File: src/rtl/mult_arbiter_pkg.sv
// Shared types and constants for the multiplier-sharing arbiter.
package mult_arbiter_pkg;

  localparam int unsigned MAX_CLIENTS = 8;
  localparam int unsigned OP_W        = 16;
  localparam int unsigned RES_W       = 32;

  typedef enum logic [1:0] {
    StIdle,
    StIssue,
    StWaitRdy,
    StDone
  } arb_state_t;

endpackage

File: src/rtl/mult_arbiter_if.sv
// Client-side and multiplier-side signals of the arbiter.
// master: the arbiter itself; slave: the clients plus the multiplier around it.
interface mult_arbiter_if #(
  parameter int unsigned N_CLIENTS = 4
);
  import mult_arbiter_pkg::*;

  logic [N_CLIENTS-1:0]      cli_req;
  logic [N_CLIENTS*OP_W-1:0] cli_arg_a;
  logic [N_CLIENTS-1:0]      cli_arg_a_parity;
  logic [N_CLIENTS*OP_W-1:0] cli_arg_b;
  logic [N_CLIENTS-1:0]      cli_arg_b_parity;
  logic [N_CLIENTS-1:0]      cli_ack;
  logic [N_CLIENTS-1:0]      cli_done;
  logic [RES_W-1:0]          cli_result;
  logic                      cli_result_parity;
  logic                      cli_parity_error;
  logic                      cli_timeout;

  logic                      m_req;
  logic [OP_W-1:0]           m_arg_a;
  logic [OP_W-1:0]           m_arg_b;
  logic                      m_arg_a_parity;
  logic                      m_arg_b_parity;
  logic                      m_ack;
  logic [RES_W-1:0]          m_result;
  logic                      m_result_parity;
  logic                      m_arg_parity_error;
  logic                      m_result_rdy;

  modport master (
    input  cli_req, cli_arg_a, cli_arg_a_parity, cli_arg_b, cli_arg_b_parity,
    output cli_ack, cli_done, cli_result, cli_result_parity, cli_parity_error, cli_timeout,
    output m_req, m_arg_a, m_arg_b, m_arg_a_parity, m_arg_b_parity,
    input  m_ack, m_result, m_result_parity, m_arg_parity_error, m_result_rdy
  );

  modport slave (
    output cli_req, cli_arg_a, cli_arg_a_parity, cli_arg_b, cli_arg_b_parity,
    input  cli_ack, cli_done, cli_result, cli_result_parity, cli_parity_error, cli_timeout,
    input  m_req, m_arg_a, m_arg_b, m_arg_a_parity, m_arg_b_parity,
    output m_ack, m_result, m_result_parity, m_arg_parity_error, m_result_rdy
  );

endinterface

File: src/rtl/mult_arbiter_rr.sv
// Combinational round-robin pick: first requester strictly after ptr_i, cyclically.
module mult_arbiter_rr #(
  parameter int unsigned N_CLIENTS = 4,
  parameter int unsigned IdxW      = $clog2(N_CLIENTS)
) (
  input  logic [N_CLIENTS-1:0] req_i,
  input  logic [IdxW-1:0]      ptr_i,
  output logic [N_CLIENTS-1:0] gnt_o,
  output logic [IdxW-1:0]      idx_o,
  output logic                 any_o
);

  logic [IdxW-1:0] cand;
  logic            found;

  // Scan N_CLIENTS positions starting one past the last winner.
  always_comb begin
    gnt_o = '0;
    idx_o = '0;
    found = 1'b0;
    cand  = '0;
    for (int unsigned off = 1; off <= N_CLIENTS; off++) begin
      cand = IdxW'((32'(ptr_i) + off) % N_CLIENTS);
      if (!found && req_i[cand]) begin
        found       = 1'b1;
        gnt_o[cand] = 1'b1;
        idx_o       = cand;
      end
    end
    any_o = found;
  end

endmodule

File: src/rtl/mult_arbiter.sv
// Round-robin sharing of one parity-checked multiplier among N_CLIENTS requesters,
// with operand latching, handshake sequencing and stall timeout.
module mult_arbiter
  import mult_arbiter_pkg::*;
#(
  parameter int unsigned N_CLIENTS = 4,
  parameter int unsigned TIMEOUT   = 255
) (
  input logic           clk,
  input logic           rst,
  mult_arbiter_if.master bus
);

  localparam int unsigned IdxW = $clog2(N_CLIENTS);
  localparam int unsigned TmoW = (TIMEOUT > 1) ? $clog2(TIMEOUT) : 1;

  if (N_CLIENTS < 2 || N_CLIENTS > MAX_CLIENTS) begin : g_bad_clients
    $error("mult_arbiter: N_CLIENTS out of range");
  end

  arb_state_t           state_q, state_d;
  logic [IdxW-1:0]      rr_ptr_q, rr_ptr_d;
  logic [IdxW-1:0]      gnt_idx_q, gnt_idx_d;
  logic [TmoW-1:0]      tmo_cnt_q, tmo_cnt_d;
  logic [OP_W-1:0]      arg_a_q, arg_a_d, arg_b_q, arg_b_d;
  logic                 arg_a_par_q, arg_a_par_d, arg_b_par_q, arg_b_par_d;
  logic                 m_req_q, m_req_d;
  logic [N_CLIENTS-1:0] cli_ack_q, cli_ack_d, cli_done_q, cli_done_d;
  logic [RES_W-1:0]     result_q, result_d;
  logic                 res_par_q, res_par_d, par_err_q, par_err_d, timeout_q, timeout_d;

  logic [N_CLIENTS-1:0] rr_gnt;
  logic [IdxW-1:0]      rr_idx;
  logic                 rr_any;
  logic                 tmo_hit, m_acked, fin_ok, fin_abort;
  logic [N_CLIENTS-1:0] done_vec;

  mult_arbiter_rr #(
    .N_CLIENTS(N_CLIENTS),
    .IdxW     (IdxW)
  ) u_rr (
    .req_i(bus.cli_req),
    .ptr_i(rr_ptr_q),
    .gnt_o(rr_gnt),
    .idx_o(rr_idx),
    .any_o(rr_any)
  );

  assign tmo_hit  = (TIMEOUT != 0) && (tmo_cnt_q == TmoW'(TIMEOUT - 1));
  // Only an ack to a request we are actually presenting counts.
  assign m_acked  = bus.m_ack && m_req_q;
  assign done_vec = {{(N_CLIENTS-1){1'b0}}, 1'b1} << gnt_idx_q;

  // Next-state, operand/result capture and one-cycle pulse generation.
  always_comb begin
    state_d     = state_q;
    rr_ptr_d    = rr_ptr_q;
    gnt_idx_d   = gnt_idx_q;
    tmo_cnt_d   = tmo_cnt_q;
    arg_a_d     = arg_a_q;
    arg_b_d     = arg_b_q;
    arg_a_par_d = arg_a_par_q;
    arg_b_par_d = arg_b_par_q;
    m_req_d     = 1'b0;
    cli_ack_d   = '0;
    cli_done_d  = '0;
    result_d    = result_q;
    res_par_d   = res_par_q;
    par_err_d   = par_err_q;
    timeout_d   = timeout_q;
    fin_ok      = 1'b0;
    fin_abort   = 1'b0;

    unique case (state_q)
      StIdle: begin
        if (rr_any) begin
          gnt_idx_d   = rr_idx;
          arg_a_d     = bus.cli_arg_a[OP_W*rr_idx +: OP_W];
          arg_b_d     = bus.cli_arg_b[OP_W*rr_idx +: OP_W];
          arg_a_par_d = bus.cli_arg_a_parity[rr_idx];
          arg_b_par_d = bus.cli_arg_b_parity[rr_idx];
          cli_ack_d   = rr_gnt;
          timeout_d   = 1'b0;
          tmo_cnt_d   = '0;
          state_d     = StIssue;
        end
      end
      StIssue: begin
        tmo_cnt_d = tmo_cnt_q + TmoW'(1);
        if (m_acked) begin
          tmo_cnt_d = '0;
          if (bus.m_result_rdy) fin_ok = 1'b1;
          else                  state_d = StWaitRdy;
        end else if (tmo_hit) begin
          fin_abort = 1'b1;
        end else begin
          m_req_d = 1'b1;
        end
      end
      StWaitRdy: begin
        tmo_cnt_d = tmo_cnt_q + TmoW'(1);
        if (bus.m_result_rdy) fin_ok = 1'b1;
        else if (tmo_hit)     fin_abort = 1'b1;
      end
      StDone: begin
        rr_ptr_d = gnt_idx_q;
        state_d  = StIdle;
      end
      default: state_d = StIdle;
    endcase

    if (fin_ok) begin
      result_d   = bus.m_result;
      res_par_d  = bus.m_result_parity;
      par_err_d  = bus.m_arg_parity_error;
      cli_done_d = done_vec;
      state_d    = StDone;
    end
    if (fin_abort) begin
      result_d   = '0;
      res_par_d  = 1'b0;
      par_err_d  = 1'b0;
      timeout_d  = 1'b1;
      cli_done_d = done_vec;
      state_d    = StDone;
    end
  end

  // State and output registers; reset drops m_req immediately.
  always_ff @(posedge clk or posedge rst) begin
    if (rst) begin
      state_q     <= StIdle;
      rr_ptr_q    <= IdxW'(N_CLIENTS - 1);
      gnt_idx_q   <= '0;
      tmo_cnt_q   <= '0;
      arg_a_q     <= '0;
      arg_b_q     <= '0;
      arg_a_par_q <= 1'b0;
      arg_b_par_q <= 1'b0;
      m_req_q     <= 1'b0;
      cli_ack_q   <= '0;
      cli_done_q  <= '0;
      result_q    <= '0;
      res_par_q   <= 1'b0;
      par_err_q   <= 1'b0;
      timeout_q   <= 1'b0;
    end else begin
      state_q     <= state_d;
      rr_ptr_q    <= rr_ptr_d;
      gnt_idx_q   <= gnt_idx_d;
      tmo_cnt_q   <= tmo_cnt_d;
      arg_a_q     <= arg_a_d;
      arg_b_q     <= arg_b_d;
      arg_a_par_q <= arg_a_par_d;
      arg_b_par_q <= arg_b_par_d;
      m_req_q     <= m_req_d;
      cli_ack_q   <= cli_ack_d;
      cli_done_q  <= cli_done_d;
      result_q    <= result_d;
      res_par_q   <= res_par_d;
      par_err_q   <= par_err_d;
      timeout_q   <= timeout_d;
    end
  end

  assign bus.cli_ack           = cli_ack_q;
  assign bus.cli_done          = cli_done_q;
  assign bus.cli_result        = result_q;
  assign bus.cli_result_parity = res_par_q;
  assign bus.cli_parity_error  = par_err_q;
  assign bus.cli_timeout       = timeout_q;
  assign bus.m_req             = m_req_q;
  assign bus.m_arg_a           = arg_a_q;
  assign bus.m_arg_b           = arg_b_q;
  assign bus.m_arg_a_parity    = arg_a_par_q;
  assign bus.m_arg_b_parity    = arg_b_par_q;

endmodule

File: src/flat_wrapper.sv
// flat-port wrapper written by rule: the top's interface ports become plain ports
module mult_arbiter_flat import mult_arbiter_pkg::*;
#(
  parameter int unsigned N_CLIENTS = 4,
  parameter int unsigned TIMEOUT   = 255
)
  (clk, rst, bus_cli_req, bus_cli_arg_a, bus_cli_arg_a_parity, bus_cli_arg_b, bus_cli_arg_b_parity, bus_cli_ack, bus_cli_done, bus_cli_result, bus_cli_result_parity, bus_cli_parity_error, bus_cli_timeout, bus_m_req, bus_m_arg_a, bus_m_arg_b, bus_m_arg_a_parity, bus_m_arg_b_parity, bus_m_ack, bus_m_result, bus_m_result_parity, bus_m_arg_parity_error, bus_m_result_rdy);
  mult_arbiter_if #(.N_CLIENTS(N_CLIENTS)) bus_i ();
  input logic clk;
  input logic rst;
  input wire logic [$bits(bus_i.cli_req)-1:0] bus_cli_req;
  input wire logic [$bits(bus_i.cli_arg_a)-1:0] bus_cli_arg_a;
  input wire logic [$bits(bus_i.cli_arg_a_parity)-1:0] bus_cli_arg_a_parity;
  input wire logic [$bits(bus_i.cli_arg_b)-1:0] bus_cli_arg_b;
  input wire logic [$bits(bus_i.cli_arg_b_parity)-1:0] bus_cli_arg_b_parity;
  output wire logic [$bits(bus_i.cli_ack)-1:0] bus_cli_ack;
  output wire logic [$bits(bus_i.cli_done)-1:0] bus_cli_done;
  output wire logic [$bits(bus_i.cli_result)-1:0] bus_cli_result;
  output wire logic [$bits(bus_i.cli_result_parity)-1:0] bus_cli_result_parity;
  output wire logic [$bits(bus_i.cli_parity_error)-1:0] bus_cli_parity_error;
  output wire logic [$bits(bus_i.cli_timeout)-1:0] bus_cli_timeout;
  output wire logic [$bits(bus_i.m_req)-1:0] bus_m_req;
  output wire logic [$bits(bus_i.m_arg_a)-1:0] bus_m_arg_a;
  output wire logic [$bits(bus_i.m_arg_b)-1:0] bus_m_arg_b;
  output wire logic [$bits(bus_i.m_arg_a_parity)-1:0] bus_m_arg_a_parity;
  output wire logic [$bits(bus_i.m_arg_b_parity)-1:0] bus_m_arg_b_parity;
  input wire logic [$bits(bus_i.m_ack)-1:0] bus_m_ack;
  input wire logic [$bits(bus_i.m_result)-1:0] bus_m_result;
  input wire logic [$bits(bus_i.m_result_parity)-1:0] bus_m_result_parity;
  input wire logic [$bits(bus_i.m_arg_parity_error)-1:0] bus_m_arg_parity_error;
  input wire logic [$bits(bus_i.m_result_rdy)-1:0] bus_m_result_rdy;
  assign bus_i.cli_req = bus_cli_req;
  assign bus_i.cli_arg_a = bus_cli_arg_a;
  assign bus_i.cli_arg_a_parity = bus_cli_arg_a_parity;
  assign bus_i.cli_arg_b = bus_cli_arg_b;
  assign bus_i.cli_arg_b_parity = bus_cli_arg_b_parity;
  assign bus_cli_ack = bus_i.cli_ack;
  assign bus_cli_done = bus_i.cli_done;
  assign bus_cli_result = bus_i.cli_result;
  assign bus_cli_result_parity = bus_i.cli_result_parity;
  assign bus_cli_parity_error = bus_i.cli_parity_error;
  assign bus_cli_timeout = bus_i.cli_timeout;
  assign bus_m_req = bus_i.m_req;
  assign bus_m_arg_a = bus_i.m_arg_a;
  assign bus_m_arg_b = bus_i.m_arg_b;
  assign bus_m_arg_a_parity = bus_i.m_arg_a_parity;
  assign bus_m_arg_b_parity = bus_i.m_arg_b_parity;
  assign bus_i.m_ack = bus_m_ack;
  assign bus_i.m_result = bus_m_result;
  assign bus_i.m_result_parity = bus_m_result_parity;
  assign bus_i.m_arg_parity_error = bus_m_arg_parity_error;
  assign bus_i.m_result_rdy = bus_m_result_rdy;
  mult_arbiter #(.N_CLIENTS(N_CLIENTS), .TIMEOUT(TIMEOUT)) u_core (.clk(clk), .rst(rst), .bus(bus_i));
endmodule
File: config.mk
export PLATFORM = asap7
export DESIGN_NAME = mult_arbiter_flat
export DESIGN_NICKNAME = d
export VERILOG_FILES = /design/src/rtl/mult_arbiter_pkg.sv /design/src/rtl/mult_arbiter_if.sv /design/src/rtl/mult_arbiter_rr.sv /design/src/rtl/mult_arbiter.sv /design/src/flat_wrapper.sv
export SDC_FILE = /design/constraint.sdc
export NUM_CORES = 1
export LEC_CHECK = 0
export BUFFER_PORTS_ARGS = -buffer_cell BUFx2_ASAP7_75t_R
export CAP_MARGIN = 20
export CORE_ASPECT_RATIO = 0.75
export CORE_MARGIN = 2.5
export CORE_UTILIZATION = 54
export CORNER = TC
export DETAILED_ROUTE_END_ITERATION = 8
export GPL_ROUTABILITY_DRIVEN = 1
export PLACE_DENSITY = 0.9
export SLEW_MARGIN = 20
export SYNTH_ARGS = -nofsm -noshare
export SYNTH_HDL_FRONTEND = slang
export SYNTH_SLANG_ARGS = --single-unit
File: constraint.sdc
# times in ps, capacitances in fF
create_clock -name clk -period 665 [get_ports clk]
set_input_delay 166.25 -clock clk [delete_from_list [all_inputs] [get_ports clk]]
set_output_delay 166.25 -clock clk [all_outputs]
set_load 1 [all_outputs]
======== Yosys cells after proc, flatten, opt, wreduce, memory -nomap -nowiden ========
Cells that the tools add are included.
W data, S select, Z words.
storage, ports and cells
  output and inout port bits .............. 78
  flip-flop bits (word level) ............. 92
cells by class
  reduce and logical (&&, ||, !) cells .... 21
  add/subtract/negate cells ............... 5
  muxes and demuxes ....................... 64
  magnitude comparators ................... 9
  shift operators ......................... 3
  bitwise operators ....................... 3
  eq/ne operators ......................... 8
operators by type and width
  cell                   number
  $shiftx A64 B7 Y16     2
  $mux W32               2
  $mux W4                8
  $mux W1                29
  $pmux W8 S3            1
  $mux W2                9
  $mux W8                2
  $lt A2 B3 Y1 const B   5
  $bmux W1 S2            6
  $or A4 B4 Y4           3
  $add A8 B1 Y8 const B  1
  $demux W1 S2           4
  $eq A8 B8 Y1 const B   1
  $ge A2 B1 Y1 const B   4
  $logic_and A1 B1 Y1    8
  $ne A4 B1 Y1 const B   2
  $pmux W2 S3            1
  $reduce_and A2 Y1      3
  $reduce_bool A2 Y1     3
  $reduce_bool A5 Y1     1
  $add A2 B1 Y2 const B  2
  $add A2 B2 Y2 const B  2
  $eq A2 B2 Y1 const B   2
  $ne A4 B2 Y1 const B   1
  other kinds (8)        11

======== Logic depth before layout (Yosys ltp) ========
Gate-level depths: netlist (run 1).
  depth in word-level cells ............... 17
  mapped depth ............................ 9
  gate-level depth less buffers ........... 6

======== Hierarchy ========
From an unflattened synthesis (run 1), not the netlist that was laid out.
second synthesis, totals
  cells, all modules ...................... 816
  area total of the unflattened synthesis .. 100.981 sq um
by module, submodules not included
  module           sequential area each (sq um)  area an instance (sq um)  times used  cells an instance
  mult_arbiter     34.875                        97.584                    1           783
  mult_arbiter_rr  0.000                         3.397                     1           33

======== Worst setup path after synthesis (run 1) ========
Ideal clock, no wire load.
  path kind ............................... in2reg
  start ................................... in bus_cli_req[3]
  end ..................................... reg u_core.arg_a_q[1] (netlist: u_core.bus.m_arg_a[1])
  setup time .............................. 20.5 ps
  cell stages on the path ................. 8
  setup slack ............................. 255.5 ps
  arrival ................................. 389.0 ps
  cell sequence ........................... BUFx3 -> INVx2 -> OA211x2 -> OR4x2 -> NOR2x1 -> BUFx6f -> OA21x2 -> AO221x2
on the way
  longest elaborated chain between the ends .. 13
  elaborated cells between the ends (all ways) .. 24
  those cells by class .................... 1 x shift; 16 x mux; 7 x reduce/logical
RTL lines
  what                                                            line                   RTL
  start: declaration                                              flat_wrapper.sv:11     input wire logic [$bits(bus_i.cli_req)-1:0] bus_cli_req;
  $bmux W1 S2                                                     mult_arbiter_rr.sv:24  if (!found && req_i[cand]) begin
  $mux W1 (implied by the code)                                   mult_arbiter_rr.sv:24
  $mux W1                                                         mult_arbiter_rr.sv:24
  $logic_not A1 Y1                                                mult_arbiter_rr.sv:24
  $logic_and A1 B1 Y1                                             mult_arbiter_rr.sv:24
  $mux W1                                                         mult_arbiter_rr.sv:24
  $logic_not A1 Y1                                                mult_arbiter_rr.sv:24
  $logic_and A1 B1 Y1                                             mult_arbiter_rr.sv:24
  $mux W1                                                         mult_arbiter_rr.sv:24
  $logic_not A1 Y1                                                mult_arbiter_rr.sv:24
  $logic_and A1 B1 Y1                                             mult_arbiter_rr.sv:24
  $mux W2 / $mux W1 (equally long branches)                       mult_arbiter_rr.sv:24
  $shiftx A64 B7 Y16 / $reduce_and A2 Y1 (equally long branches)  --
  end signal: assignment                                          mult_arbiter.sv:152    arg_a_q <= arg_a_d;
  end: declaration                                                mult_arbiter.sv:25     logic [OP_W-1:0] arg_a_q, arg_a_d, arg_b_q, arg_b_d;
Parallel ways exist; a longest one is shown, timed or not. The select of a mux whose other input is x is not followed.
A chain may end at the register's enable or synchronous reset.

======== Final worst setup path (run 1) ========
  start ................................... reg u_core.state_q[0]
  end ..................................... reg u_core.cli_done_q[1] (netlist: u_core.bus.cli_done[1])
on the way
  longest elaborated chain between the ends .. 4
  elaborated cells between the ends (all ways) .. 6
  those cells by class .................... 2 x eq/ne; 4 x mux
RTL lines
  what                                                 line                 RTL
  start: declaration                                   mult_arbiter.sv:21   arb_state_t state_q, state_d;
  start signal: assignment                             mult_arbiter.sv:132  state_q <= StIdle;
  start signal: assignment                             mult_arbiter.sv:148  state_q <= state_d;
  $eq A2 B2 Y1 / $eq A2 B1 Y1 (equally long branches)  mult_arbiter.sv:74   unique case (state_q)
  $pmux W1 S2                                          mult_arbiter.sv:74
  $mux W4                                              mult_arbiter.sv:112  if (fin_ok) begin
  $mux W4 *                                            mult_arbiter.sv:119  if (fin_abort) begin
  named net u_core.cli_done_d[1]                       mult_arbiter.sv:28   logic [N_CLIENTS-1:0] cli_ack_q, cli_ack_d, cli_done_q, cli_done_d;
  end signal: assignment                               mult_arbiter.sv:158  cli_done_q <= cli_done_d;
  end: declaration                                     mult_arbiter.sv:28
The timed path passes the listed nets; every way through them passes the cells marked *.

==> results of run 1 <==
-- sequential cells by signal, indices dropped and copies added, names as in the netlist --
signal,flops
u_core.bus.cli_done,4
u_core.bus.cli_result,32
u_core.bus.cli_result_parity,1
u_core.bus.cli_parity_error,1
u_core.rr_ptr_q,2
u_core.bus.m_req,1
u_core.bus.m_arg_b_parity,1
u_core.bus.m_arg_a_parity,1
u_core.gnt_idx_q,2
u_core.tmo_cnt_q,8
u_core.bus.cli_timeout,1
u_core.bus.m_arg_a,16
u_core.state_q,2
u_core.bus.m_arg_b,16
u_core.bus.cli_ack,4
-- critical path, cell delays in order, from the launching register on --
cell	delay, ps
DFFASRHQNx1	100
INVx1	44
AND4x1	37
AO21x1	17
BUFx3	44
NAND2x1	103
NAND2x1	61
AND3x1	32
-- logic make-up after synthesis --
family	Yosys count	synth area share, %
buffers and inverters	146	10.4
xor gates and xnor gates	5	0.993
AOI/OAI and AO/OA	238	31.3
DFF	92	43.2
and+or+nand+nor	127	14.1
other	1	0.0542
-- per-layer routing --
metal / vias to the layer above / part of all wire [%] / GRT usage [%]
M2: 3799 / 29 / 18.2
M1: 2658 / - / -
M5: 0 / 12 / 7.35
M6: 0 / 0 / 0
M7: - / 0 / 0
M4: 198 / 16 / 5.96
M3: 691 / 42 / 17.3
-- cells in the final DEF (no fill, tap or decap), types with 4 or more instances in the layout --
master / count
OA21x2: 64
BUFx4: 9
TIEHIx1: 92
BUFx6f: 4
AND3x1: 66
NOR2x1: 9
NAND2x1: 11
OR3x1: 9
DFFASRHQNx1: 92
OA211x2: 43
OAI21x1: 4
AO21x1: 89
AO221x1: 30
BUFx2: 255
INVx1: 91
AND2x2: 22
BUFx3: 7
-- synthesized netlist by cell type (all sizes together) --
| cell type | count | area (um2) |
|---|---|---|
| AND2 | 23 | 2.07 |
| AO221 | 33 | 4.86 |
| AO21 | 90 | 7.87 |
| AND4 | 1 | 0.102 |
| NAND2 | 12 | 1.11 |
| OR5 | 1 | 0.117 |
| AO22 | 1 | 0.131 |
| OAI21 | 4 | 0.467 |
| OR3 | 9 | 0.787 |
| AOI21 | 3 | 0.350 |
| OR2 | 3 | 0.262 |
| XNOR2 | 2 | 0.321 |
| OA21 | 64 | 6.53 |
| NOR2 | 9 | 0.787 |
| XOR2 | 3 | 0.481 |
| AND3 | 66 | 5.77 |
| TIEHI | 1 | 0.0437 |
| OR4 | 3 | 0.335 |
| DFFASRHQN | 92 | 34.9 |
| OA211 | 43 | 5.02 |
| INV | 95 | 4.21 |
| BUF | 51 | 4.21 |
-- through the flow --
step                      setup WS (ps)  util [%]  cell area, um2  instances  total power, mW
after floorplan                     146         -            84.7        700            0.705
after global placement              156      70.8             102        987            0.813
after detailed placement            154      71.0             102        989            0.821
after CTS                           203      72.1             104       1004            0.915
after global routing                167      72.3             104       1006            0.950
final                               185      72.3             104       1006            0.915
-- how the worst max path moves through the flow --
| stage | from | depth (start not counted) | slack (ps) | end |
|---|---|---|---|---|
| after floorplan | rst | 1 | 146 | u_core.rr_ptr_q[0] |
| after global placement | bus_cli_req[3] | 7 | 156 | u_core.bus.m_arg_b_parity |
| after detailed placement | bus_cli_req[3] | 7 | 154 | u_core.bus.m_arg_a[6] |
| after CTS | u_core.state_q[0] | 7 | 203 | u_core.bus.cli_done[1] |
| after global routing | u_core.state_q[0] | 7 | 167 | u_core.bus.cli_done[1] |
| final | u_core.state_q[0] | 7 | 185 | u_core.bus.cli_done[1] |
-- power breakdown --
part | total, mW | switching [mW] | internal (mW)
Combinational | 0.526 | 0.248 | 0.278
Clock | 0.0967 | 0.0574 | 0.0393
Sequential | 0.293 | 0.0335 | 0.259
-- layout make-up --
| class | instances | area (um2) | area share, % |
|---|---|---|---|
| Sequential cell | 92 | 34.9 | 33.5 |
| Timing Repair Buffer | 266 | 19.8 | 19.0 |
| Clock inverter | 4 | 0.394 | 0.378 |
| Multi-Input combinational cell | 370 | 37.4 | 35.9 |
| Tap cell | 76 | 2.22 | 2.13 |
| Inverter | 95 | 4.24 | 4.07 |
| Clock buffer | 11 | 1.30 | 1.25 |
| Tie cell | 92 | 4.02 | 3.86 |
==> run summary, run 1 <==
status: finished, final reports clean
average wire per standard cell: 2.52 um
chip width: 19.1 um
worst hold slack: 55.7 ps
GPL Wtd Cong: 0.595
clock tree buffer depth: 2
largest net degree at the start of global routing: 55
Worst Skew: 4.87 ps
DRC: 0
Critical Path AT: 527 ps
kind of critical path: reg -> reg
Post-CTS Hold Buffers: 0
Reg2Reg Setup Slack: 185 ps
Least-Margin Pin Slew: 245 ps
first-pass GRT wire length: 3710 um
IO buf count: 255
worst reg2reg path endpoint: u_core.bus.cli_done[1]
Finish-stage setup viols: 0
initial core utilization: 56.0%
Synth Area per Inst: 0.133 um2
critical path fanouts, max: 36
final antenna-violating net count: 0
nature of the critical path endpoint: flip-flop
vias in the first global route: 6625
Root Buffer: BUFx4
# resized after CTS: 0
HP Class: reg -> reg
overall die height: 15.6 um
Clk Latency, worst-skew pair: 66 ps
grt ovf: 0
Vias/cell: 7.30
DRT Pass-1 Iters: 4
CTS tree: done
Die ar.: 298 um2
HP Start: u_core.bus.cli_timeout
R2R depth: 7
Worst R2R Start: u_core.state_q[0]
Slew headroom: 23.4%
CP Launch Type: flip-flop
Pwr per Cell Area: 8780 nW/um2
Netlist cell types: 31
worst hold path depth: 1
Yosys warning count: 1
area growth from synthesis to layout: 29.1%
post-synthesis register bit count: 92
Ant. Diodes: 0
initial DRC count: 252
Setup Fix Bufs, Post-CTS: 0
Maximum Capacitance Violations: 0
RSZ-0062 raised after global routing: false
final setup TNS: 0 ps
Num CTS Buffers: 9
Peak Freq: 2090 MHz
Core Box Area: 144 um2
minimum clock period: 480 ps
Hold Violations, Final: 0
Fillers: 815
fin crit share: 72.1%
Routed WL: 2540 um
P_leak: 72.7 nW
peak supply drop: 0.00311 V
total track usage: 9.76%
Slew Limit Fails: 0
clk slew on worst S/H paths: 27 ps
Mapped Area: 80.7 um2
nets: 1104
Sink Count: 92
sequential area share after synthesis: 43.2%
Worst EP required: 712 ps
CTS H-Tree Depth: 3
routed vias: 7346
M3 WL: 1070 um
WHS Endpoint: u_core.bus.cli_timeout
WL M2: 734 um
layout cell share with drive strength beyond 1: 46.2%
routed wl M4: 417 um
Cells after Synth: 609
Ports: 256
FP Rows: 38
DP Wirelength: 2010 um
Power figures use the tool's default switching activity.
==> run 2, diff against run 1 <==
--- a/config.mk
+++ b/config.mk
@@ -9,11 +9,11 @@
 export CAP_MARGIN = 20
 export CORE_ASPECT_RATIO = 0.75
 export CORE_MARGIN = 2.5
-export CORE_UTILIZATION = 54
+export CORE_UTILIZATION = 46
 export CORNER = TC
 export DETAILED_ROUTE_END_ITERATION = 8
 export GPL_ROUTABILITY_DRIVEN = 1
-export PLACE_DENSITY = 0.9
+export PLACE_DENSITY = 0.82
 export SLEW_MARGIN = 20
 export SYNTH_ARGS = -nofsm -noshare
 export SYNTH_HDL_FRONTEND = slang
==> constraint.sdc (replaced) <==
# times in ps, capacitances in fF
create_clock -name clk -period 420 [get_ports clk]
set_input_delay 105 -clock clk [delete_from_list [all_inputs] [get_ports clk]]
set_output_delay 105 -clock clk [all_outputs]
set_load 1 [all_outputs]
==> run summary, run 2 (synthesis results as in run 1) <==
status: finished, final reports clean (unchanged)
vias in the first global route: 6604 (was 6625)
Core Box Area: 169 um2 (was 144 um2)
area growth from synthesis to layout: 30.2% (was 29.1%)
DP Worst Slack: 46.0 ps (was 154 ps)
Gate power share: 58.1% (was 57.5%)
peak supply drop: 0.00643 V (was 0.00311 V)
Post-CTS Hold Buffers: 0 (unchanged)
placed instance count: 1003 (was 989)
FP Rows: 41 (was 38)
CTS H-Tree Depth: 3 (unchanged)
HP Class: reg -> reg (unchanged)
Root Buffer: BUFx4 (unchanged)
clock network power share: 10.7% (was 10.6%)
Sink Count: 92 (unchanged)
Least-Margin Pin Slew: 162 ps (was 245 ps)
initial DRC count: 262 (was 252)
first-pass GRT wire length: 3740 um (was 3710 um)
Vias/cell: 7.19 (was 7.30)
switch share: 36.5% (was 37.0%)
Finish-stage setup viols: 0 (unchanged)
overall die height: 16.5 um (was 15.6 um)
Setup Fix Bufs, Post-CTS: 0 (unchanged)
Num CTS Buffers: 9 (unchanged)
Die ar.: 334 um2 (was 298 um2)
RSZ-0062 raised after global routing: false (unchanged)
Routed WL: 2560 um (was 2540 um)
Cell Count, Final, Fillers Out: 1019 (was 1006)
Slew Limit Fails: 0 (unchanged)
kind of critical path: reg -> reg (unchanged)
clock tree buffer depth: 2 (unchanged)
Clk Latency, worst-skew pair: 66 ps (about the same)
Hold Violations, Final: 0 (unchanged)
Worst EP required: 469 ps (was 712 ps)
final setup TNS: 0 ps (unchanged)
CP Launch Type: flip-flop (unchanged)
clk slew on worst S/H paths: 26 ps (was 27 ps)
nature of the critical path endpoint: flip-flop (unchanged)
final antenna-violating net count: 0 (unchanged)
total track usage: 8.90% (was 9.76%)
DRT Pass-1 Iters: 4 (unchanged)
chip width: 20.3 um (was 19.1 um)
nets: 1110 (was 1104)
critical path fanouts, max: 21 (was 36)
P_leak: 73.8 nW (was 72.7 nW)
most frequent cells in the layout: 257 x BUFx2, 92 x DFFASRHQNx1, 92 x TIEHIx1, 91 x INVx1, 89 x AO21x1 (was 255 x BUFx2, 92 x DFFASRHQNx1, 92 x TIEHIx1, 91 x INVx1, 89 x AO21x1)
GPL Wtd Cong: 0.547 (was 0.595)
minimum clock period: 357 ps (was 480 ps)
DP Wirelength: 2010 um (about the same)
max reg flops: 32 (unchanged)
worst hold slack: 56.5 ps (was 55.7 ps)
most common cell after layout, fill and taps aside: BUFx2 (unchanged)
DRC: 0 (unchanged)
# resized after CTS: 0 (unchanged)
Pwr per Cell Area: 13900 nW/um2 (was 8780 nW/um2)
IO buf count: 255 (unchanged)
P_sw: 0.533 mW (was 0.339 mW)
Maximum Capacitance Violations: 0 (unchanged)
Worst Skew: 4.53 ps (was 4.87 ps)
Peak Freq: 2800 MHz (was 2090 MHz)
Critical Path AT: 406 ps (was 527 ps)
layout cell share with drive strength beyond 1: 46.6% (was 46.2%)
grt ovf: 0 (unchanged)
Ant. Diodes: 0 (unchanged)
CTS tree: done (unchanged)
final setup margin: 62.6 ps (was 185 ps)
fin crit share: 85.1% (was 72.1%)
Pint: 0.928 mW (was 0.577 mW)
average wire per standard cell: 2.51 um (was 2.52 um)
Ports: 256 (unchanged)
Slew headroom: 49.3% (was 23.4%)
initial core utilization: 47.9% (was 56.0%)
Sequential Power Share: 31.2% (was 32.0%)
largest net degree at the start of global routing: 57 (was 55)
routed vias: 7327 (was 7346)
[run 2: layout make-up]
type | instances | area [um2]
tie | 92 | 4.02
tap | 82 | 2.39
multi-input combinational | 370 | 37.4
fill | 956 | 63.5
inverter | 95 | 4.24
clock inverter | 2 | 0.204
clock buffer | 14 | 1.59
timing repair buffer | 272 | 20.4
sequential | 92 | 34.9
[run 2: routing by layer]
| layer | wire length (um) | share of wire [%] | global-route usage (%) | vias to the layer above |
|---|---|---|---|---|
| M7 | 0 | 0 | 0 | - |
| M6 | 0 | 0 | 0 | 0 |
| M5 | 311 | 12 | 6.33 | 0 |
| M4 | 404 | 16 | 5.47 | 191 |
| M3 | 1060 | 41 | 15.5 | 686 |
| M2 | 779 | 30 | 17.1 | 3779 |
| M1 | - | - | - | 2671 |
[run 2: stage by stage]
stage          utilization (%)  total power, mW  cell area, um2
3_5_place_dp              61.3             1.32             103
5_1_grt                   62.3             1.52             105
4_1_cts                   62.3             1.47             105
3_3_place_gp              61.3             1.31             103
6_report                  62.3             1.46             105
2_1_floorplan                -             1.12            84.7
[run 2: power groups by stage]
stage | Clock (mW) | Sequential, mW | Combinational, mW
after floorplan | 0 | 0.455 | 0.661
after global placement | 0 | 0.461 | 0.846
after detailed placement | 0 | 0.463 | 0.852
after CTS | 0.159 | 0.456 | 0.854
after global routing | 0.166 | 0.460 | 0.893
final | 0.156 | 0.456 | 0.849
[run 2: critical path, cell delays in order (launching register included)]
cell	delay, ps
DFFASRHQNx1	97
INVx3	26
OA211x2	45
OR4x2	56
NOR2x1	19
BUFx3	37
OA21x2	30
AO221x2	21
[run 2: worst paths after layout]
| path | slack (ps) | startpoint | cells past startpoint | endpoint |
|---|---|---|---|---|
| min in group asynchronous | 65 | rst | 2 | u_core.bus.cli_result[20] |
| min | 56 | u_core.bus.cli_timeout | 1 | u_core.bus.cli_timeout |
| max reg2reg | 63 | u_core.rr_ptr_q[1] | 7 | u_core.bus.m_arg_b[15] |
| max | 63 | u_core.rr_ptr_q[1] | 7 | u_core.bus.m_arg_b[15] |
| max in group asynchronous | 268 | rst | 3 | u_core.bus.m_arg_a[14] |
| min reg2reg | 56 | u_core.bus.cli_timeout | 1 | u_core.bus.cli_timeout |
==> run 3, diff against run 2 <==
--- a/config.mk
+++ b/config.mk
@@ -7,9 +7,9 @@
 export LEC_CHECK = 0
 export BUFFER_PORTS_ARGS = -buffer_cell BUFx2_ASAP7_75t_R
 export CAP_MARGIN = 20
-export CORE_ASPECT_RATIO = 0.75
+export CORE_ASPECT_RATIO = 0.5
 export CORE_MARGIN = 2.5
-export CORE_UTILIZATION = 46
+export CORE_UTILIZATION = 48
 export CORNER = TC
 export DETAILED_ROUTE_END_ITERATION = 8
 export GPL_ROUTABILITY_DRIVEN = 1
@@ -17,4 +17,6 @@
 export SLEW_MARGIN = 20
 export SYNTH_ARGS = -nofsm -noshare
 export SYNTH_HDL_FRONTEND = slang
+export SYNTH_HIERARCHICAL = 1
+export SYNTH_MINIMUM_KEEP_SIZE = 0
 export SYNTH_SLANG_ARGS = --single-unit
==> run summary, run 3 <==
peak supply drop: 0.00398 V (was 0.00643 V)
Post-synth top flop: DFFASRHQNx1 (unchanged)
final antenna-violating net count: 0 (unchanged)
most common cell after layout, fill and taps aside: BUFx2 (unchanged)
initial DRC count: 226 (was 262)
status: finished, final reports clean (unchanged)
GPL Wtd Cong: 0.555 (was 0.547)
final setup TNS: 0 ps (unchanged)
crit-path cells: INVx1, INVx2, OA21x2, AO21x1, AO21x2, BUFx6f, AND2x2, AO21x1, AND3x1, AO221x1 (was INVx3, OA211x2, OR4x2, NOR2x1, BUFx3, OA21x2, AO221x2)
CTS H-Tree Depth: 3 (unchanged)
Worst EP required: 482 ps (was 469 ps)
post-synthesis register bit count: 92 (unchanged)
DP Wirelength: 2270 um (was 2010 um)
Reg2Reg Setup Slack: 38 ps (was 63 ps)
RSZ-0062 raised after global routing: false (unchanged)
nature of the critical path endpoint: flip-flop (unchanged)
CTS tree: done (unchanged)
critical path fanouts, max: 45 (was 21)
vias in the first global route: 8275 (was 6604)
Die ar.: 389 um2 (was 334 um2)
R2R depth: 10 (was 7)
Worst Skew: 4.16 ps (was 4.53 ps)
fin crit share: 91.0% (was 85.1%)
M3 usage: 17.6% (was 15.5%)
minimum clock period: 382 ps (was 357 ps)
clock tree buffer depth: 2 (unchanged)
first-pass GRT wire length: 4390 um (was 3740 um)
GR peak layer: M3 (was M2)
M4 Usage GRT: 4.46% (was 5.47%)
Post-CTS Hold Buffers: 0 (unchanged)
cell accounting for the most synthesized area: DFFASRHQNx1 (unchanged)
CP most frequent cell: AO21x1
Routed WL: 2970 um (was 2560 um)
clk slew on worst S/H paths: 27 ps (was 26 ps)
chip width: 25.5 um (was 20.3 um)
placed instance count: 1195 (was 1003)
Ports: 256 (unchanged)
Cell Count, Final, Fillers Out: 1211 (was 1019)
Pwr per Cell Area: 13500 nW/um2 (was 13900 nW/um2)
Yosys warning count: 34 (was 1)
nets: 1310 (was 1110)
Finish-stage setup viols: 0 (unchanged)
overall die height: 15.3 um (was 16.5 um)
P_leak: 87.0 nW (was 73.8 nW)
CP Launch Type: flip-flop (unchanged)
average wire per standard cell: 2.45 um (was 2.51 um)
Worst path max stage delay: 59 ps (was 97 ps)
largest net degree at the start of global routing: 46 (was 57)
most numerous cell in the Yosys netlist: NAND2x1
Setup Fix Bufs, Post-CTS: 0 (unchanged)
Slew Limit Fails: 0 (unchanged)
area growth from synthesis to layout: 23.5% (was 30.2%)
most frequent cells in the layout: 258 x BUFx2, 141 x NAND2x1, 125 x INVx1, 92 x DFFASRHQNx1, 92 x TIEHIx1 (was 257 x BUFx2, 92 x DFFASRHQNx1, 92 x TIEHIx1, 91 x INVx1, 89 x AO21x1)
Critical Path AT: 444 ps (was 406 ps)
HP Start: u_core/bus.m_arg_a[9] (was u_core.bus.cli_timeout)
Clk Latency, worst-skew pair: 66 ps (about the same)
Least-Margin Pin Slew: 162 ps (about the same)
HP Class: reg -> reg (unchanged)
worst hold path depth: 1 (unchanged)
grt M2 use: 16.1% (was 17.1%)
Num CTS Buffers: 9 (unchanged)
Slowest-stage cell, CP: DFFASRHQNx1 (unchanged)
Slew headroom: 49.5% (was 49.3%)
Synth area leaders: DFFASRHQNx1 35%, NAND2x1 12%, OA211x2 8.9% (was DFFASRHQNx1 43%, AO21x1 9.8%, OA21x2 8.1%)
kind of critical path: reg -> reg (unchanged)
IO buf count: 255 (unchanged)
Root Buffer: BUFx4 (unchanged)
# resized after CTS: 0 (unchanged)
async set-or-reset flop fraction in the synthesized netlist: 100% (unchanged)
DRC: 0 (unchanged)
top cell type's share of synthesized area: 34.5% (was 43.2%)
Sink Count: 92 (unchanged)
DRT Pass-1 Iters: 4 (unchanged)
routed vias: 8840 (was 7327)
sequential area share after synthesis: 34.5% (was 43.2%)
Netlist cell types: 38 (was 31)
FP Rows: 37 (was 41)
worst reg2reg path endpoint: u_core/bus.m_arg_b[1] (was u_core.bus.m_arg_b[15])
Maximum Capacitance Violations: 0 (unchanged)
Cells after Synth: 816 (was 609)
Hold Violations, Final: 0 (unchanged)
Core Box Area: 204 um2 (was 169 um2)
top cells by count, synth: 141 x NAND2x1, 127 x INVx1, 92 x DFFASRHQNx1 (was 92 x DFFASRHQNx1, 92 x INVx1, 90 x AO21x1)
grt ovf: 0 (unchanged)
WHS Endpoint: u_core/bus.m_arg_a[9] (was u_core.bus.cli_timeout)
Vias/cell: 7.30 (was 7.19)
Worst R2R Start: u_core/rr_ptr_q[1] (was u_core.rr_ptr_q[1])
Ant. Diodes: 0 (unchanged)
max reg flops: 32 (unchanged)
Synth Area per Inst: 0.124 um2 (was 0.133 um2)
Mapped Area: 101 um2 (was 80.7 um2)
layout cell share with drive strength beyond 1: 45.1% (was 46.6%)
initial core utilization: 49.4% (was 47.9%)
total track usage: 8.89% (was 8.90%)
Peak Freq: 2620 MHz (was 2800 MHz)
## run 3: metrics by stage
stage               hold WS, ps  area, um2  utilization, %  total power [mW]  setup slack [ps]
global placement           56.5        123            60.1              1.51              33.4
finish                     55.4        125            61.0              1.68              37.7
detailed placement         56.9        123            60.1              1.53              32.3
floorplan                  54.8        105               -              1.32              33.3
CTS                        55.9        125            61.0              1.69              52.3
global route               57.1        125            61.0              1.75              34.4
## run 3: power breakdown
group          switching [mW]  internal [mW]
logic                   0.493          0.542
clock network          0.0870         0.0793
registers               0.105          0.376
total                   0.686          0.997
## run 3: final cells by class
cell class	instances	area, um2
repair buffers	275	20.9
multi-input cells	531	55.1
flip-flops and latches	92	34.9
tie cells	92	4.02
clock buffers	16	1.87
inverters	131	5.83
well taps	74	2.16
fillers	1135	79.8
## run 3: worst max path at each step
stage	endpoint	from	slack [ps]
after global routing	u_core/bus.m_arg_a[8]	u_core/rr_ptr_q[1]	34
final	u_core/bus.m_arg_b[1]	u_core/rr_ptr_q[1]	38
after global placement	u_core/bus.m_arg_b[4]	bus_cli_req[1]	33
after detailed placement	u_core/bus.m_arg_b[4]	bus_cli_req[1]	32
after floorplan	u_core/bus.m_arg_a[2]	bus_cli_req[3]	33
after CTS	u_core/bus.m_arg_b[1]	u_core/rr_ptr_q[1]	52
## run 3: layer usage
metal / wire, um / vias up
M3: 1400 / 667
M6: 0 / 0
M5: 331 / 0
M7: 0 / -
M4: 377 / 207
M2: 856 / 4636
M1: - / 3330
## run 3: logic make-up (layout without fill, tap and decap cells)
group                     count (synthesis)  count (layout)  synth area share (%)
AOI/OAI and AO/OA                       221             221                  27.1
xor gates and xnor gates                  1               1                 0.159
buffers and inverters                   192             422                  10.9
DFF                                      92              92                  34.5
other                                     1              92                0.0433
and+or+nand+nor                         309             309                  27.2
## run 3: critical path, delay by kind of cell (launching register included)
| kind | cells | cell delay [ps] |
|---|---|---|
| flip-flops | 1 | 59 |
| AO/OA/AOI/OAI | 5 | 135 |
| buffers and inverters | 3 | 114 |
| AND/OR/NAND/NOR | 2 | 54 |
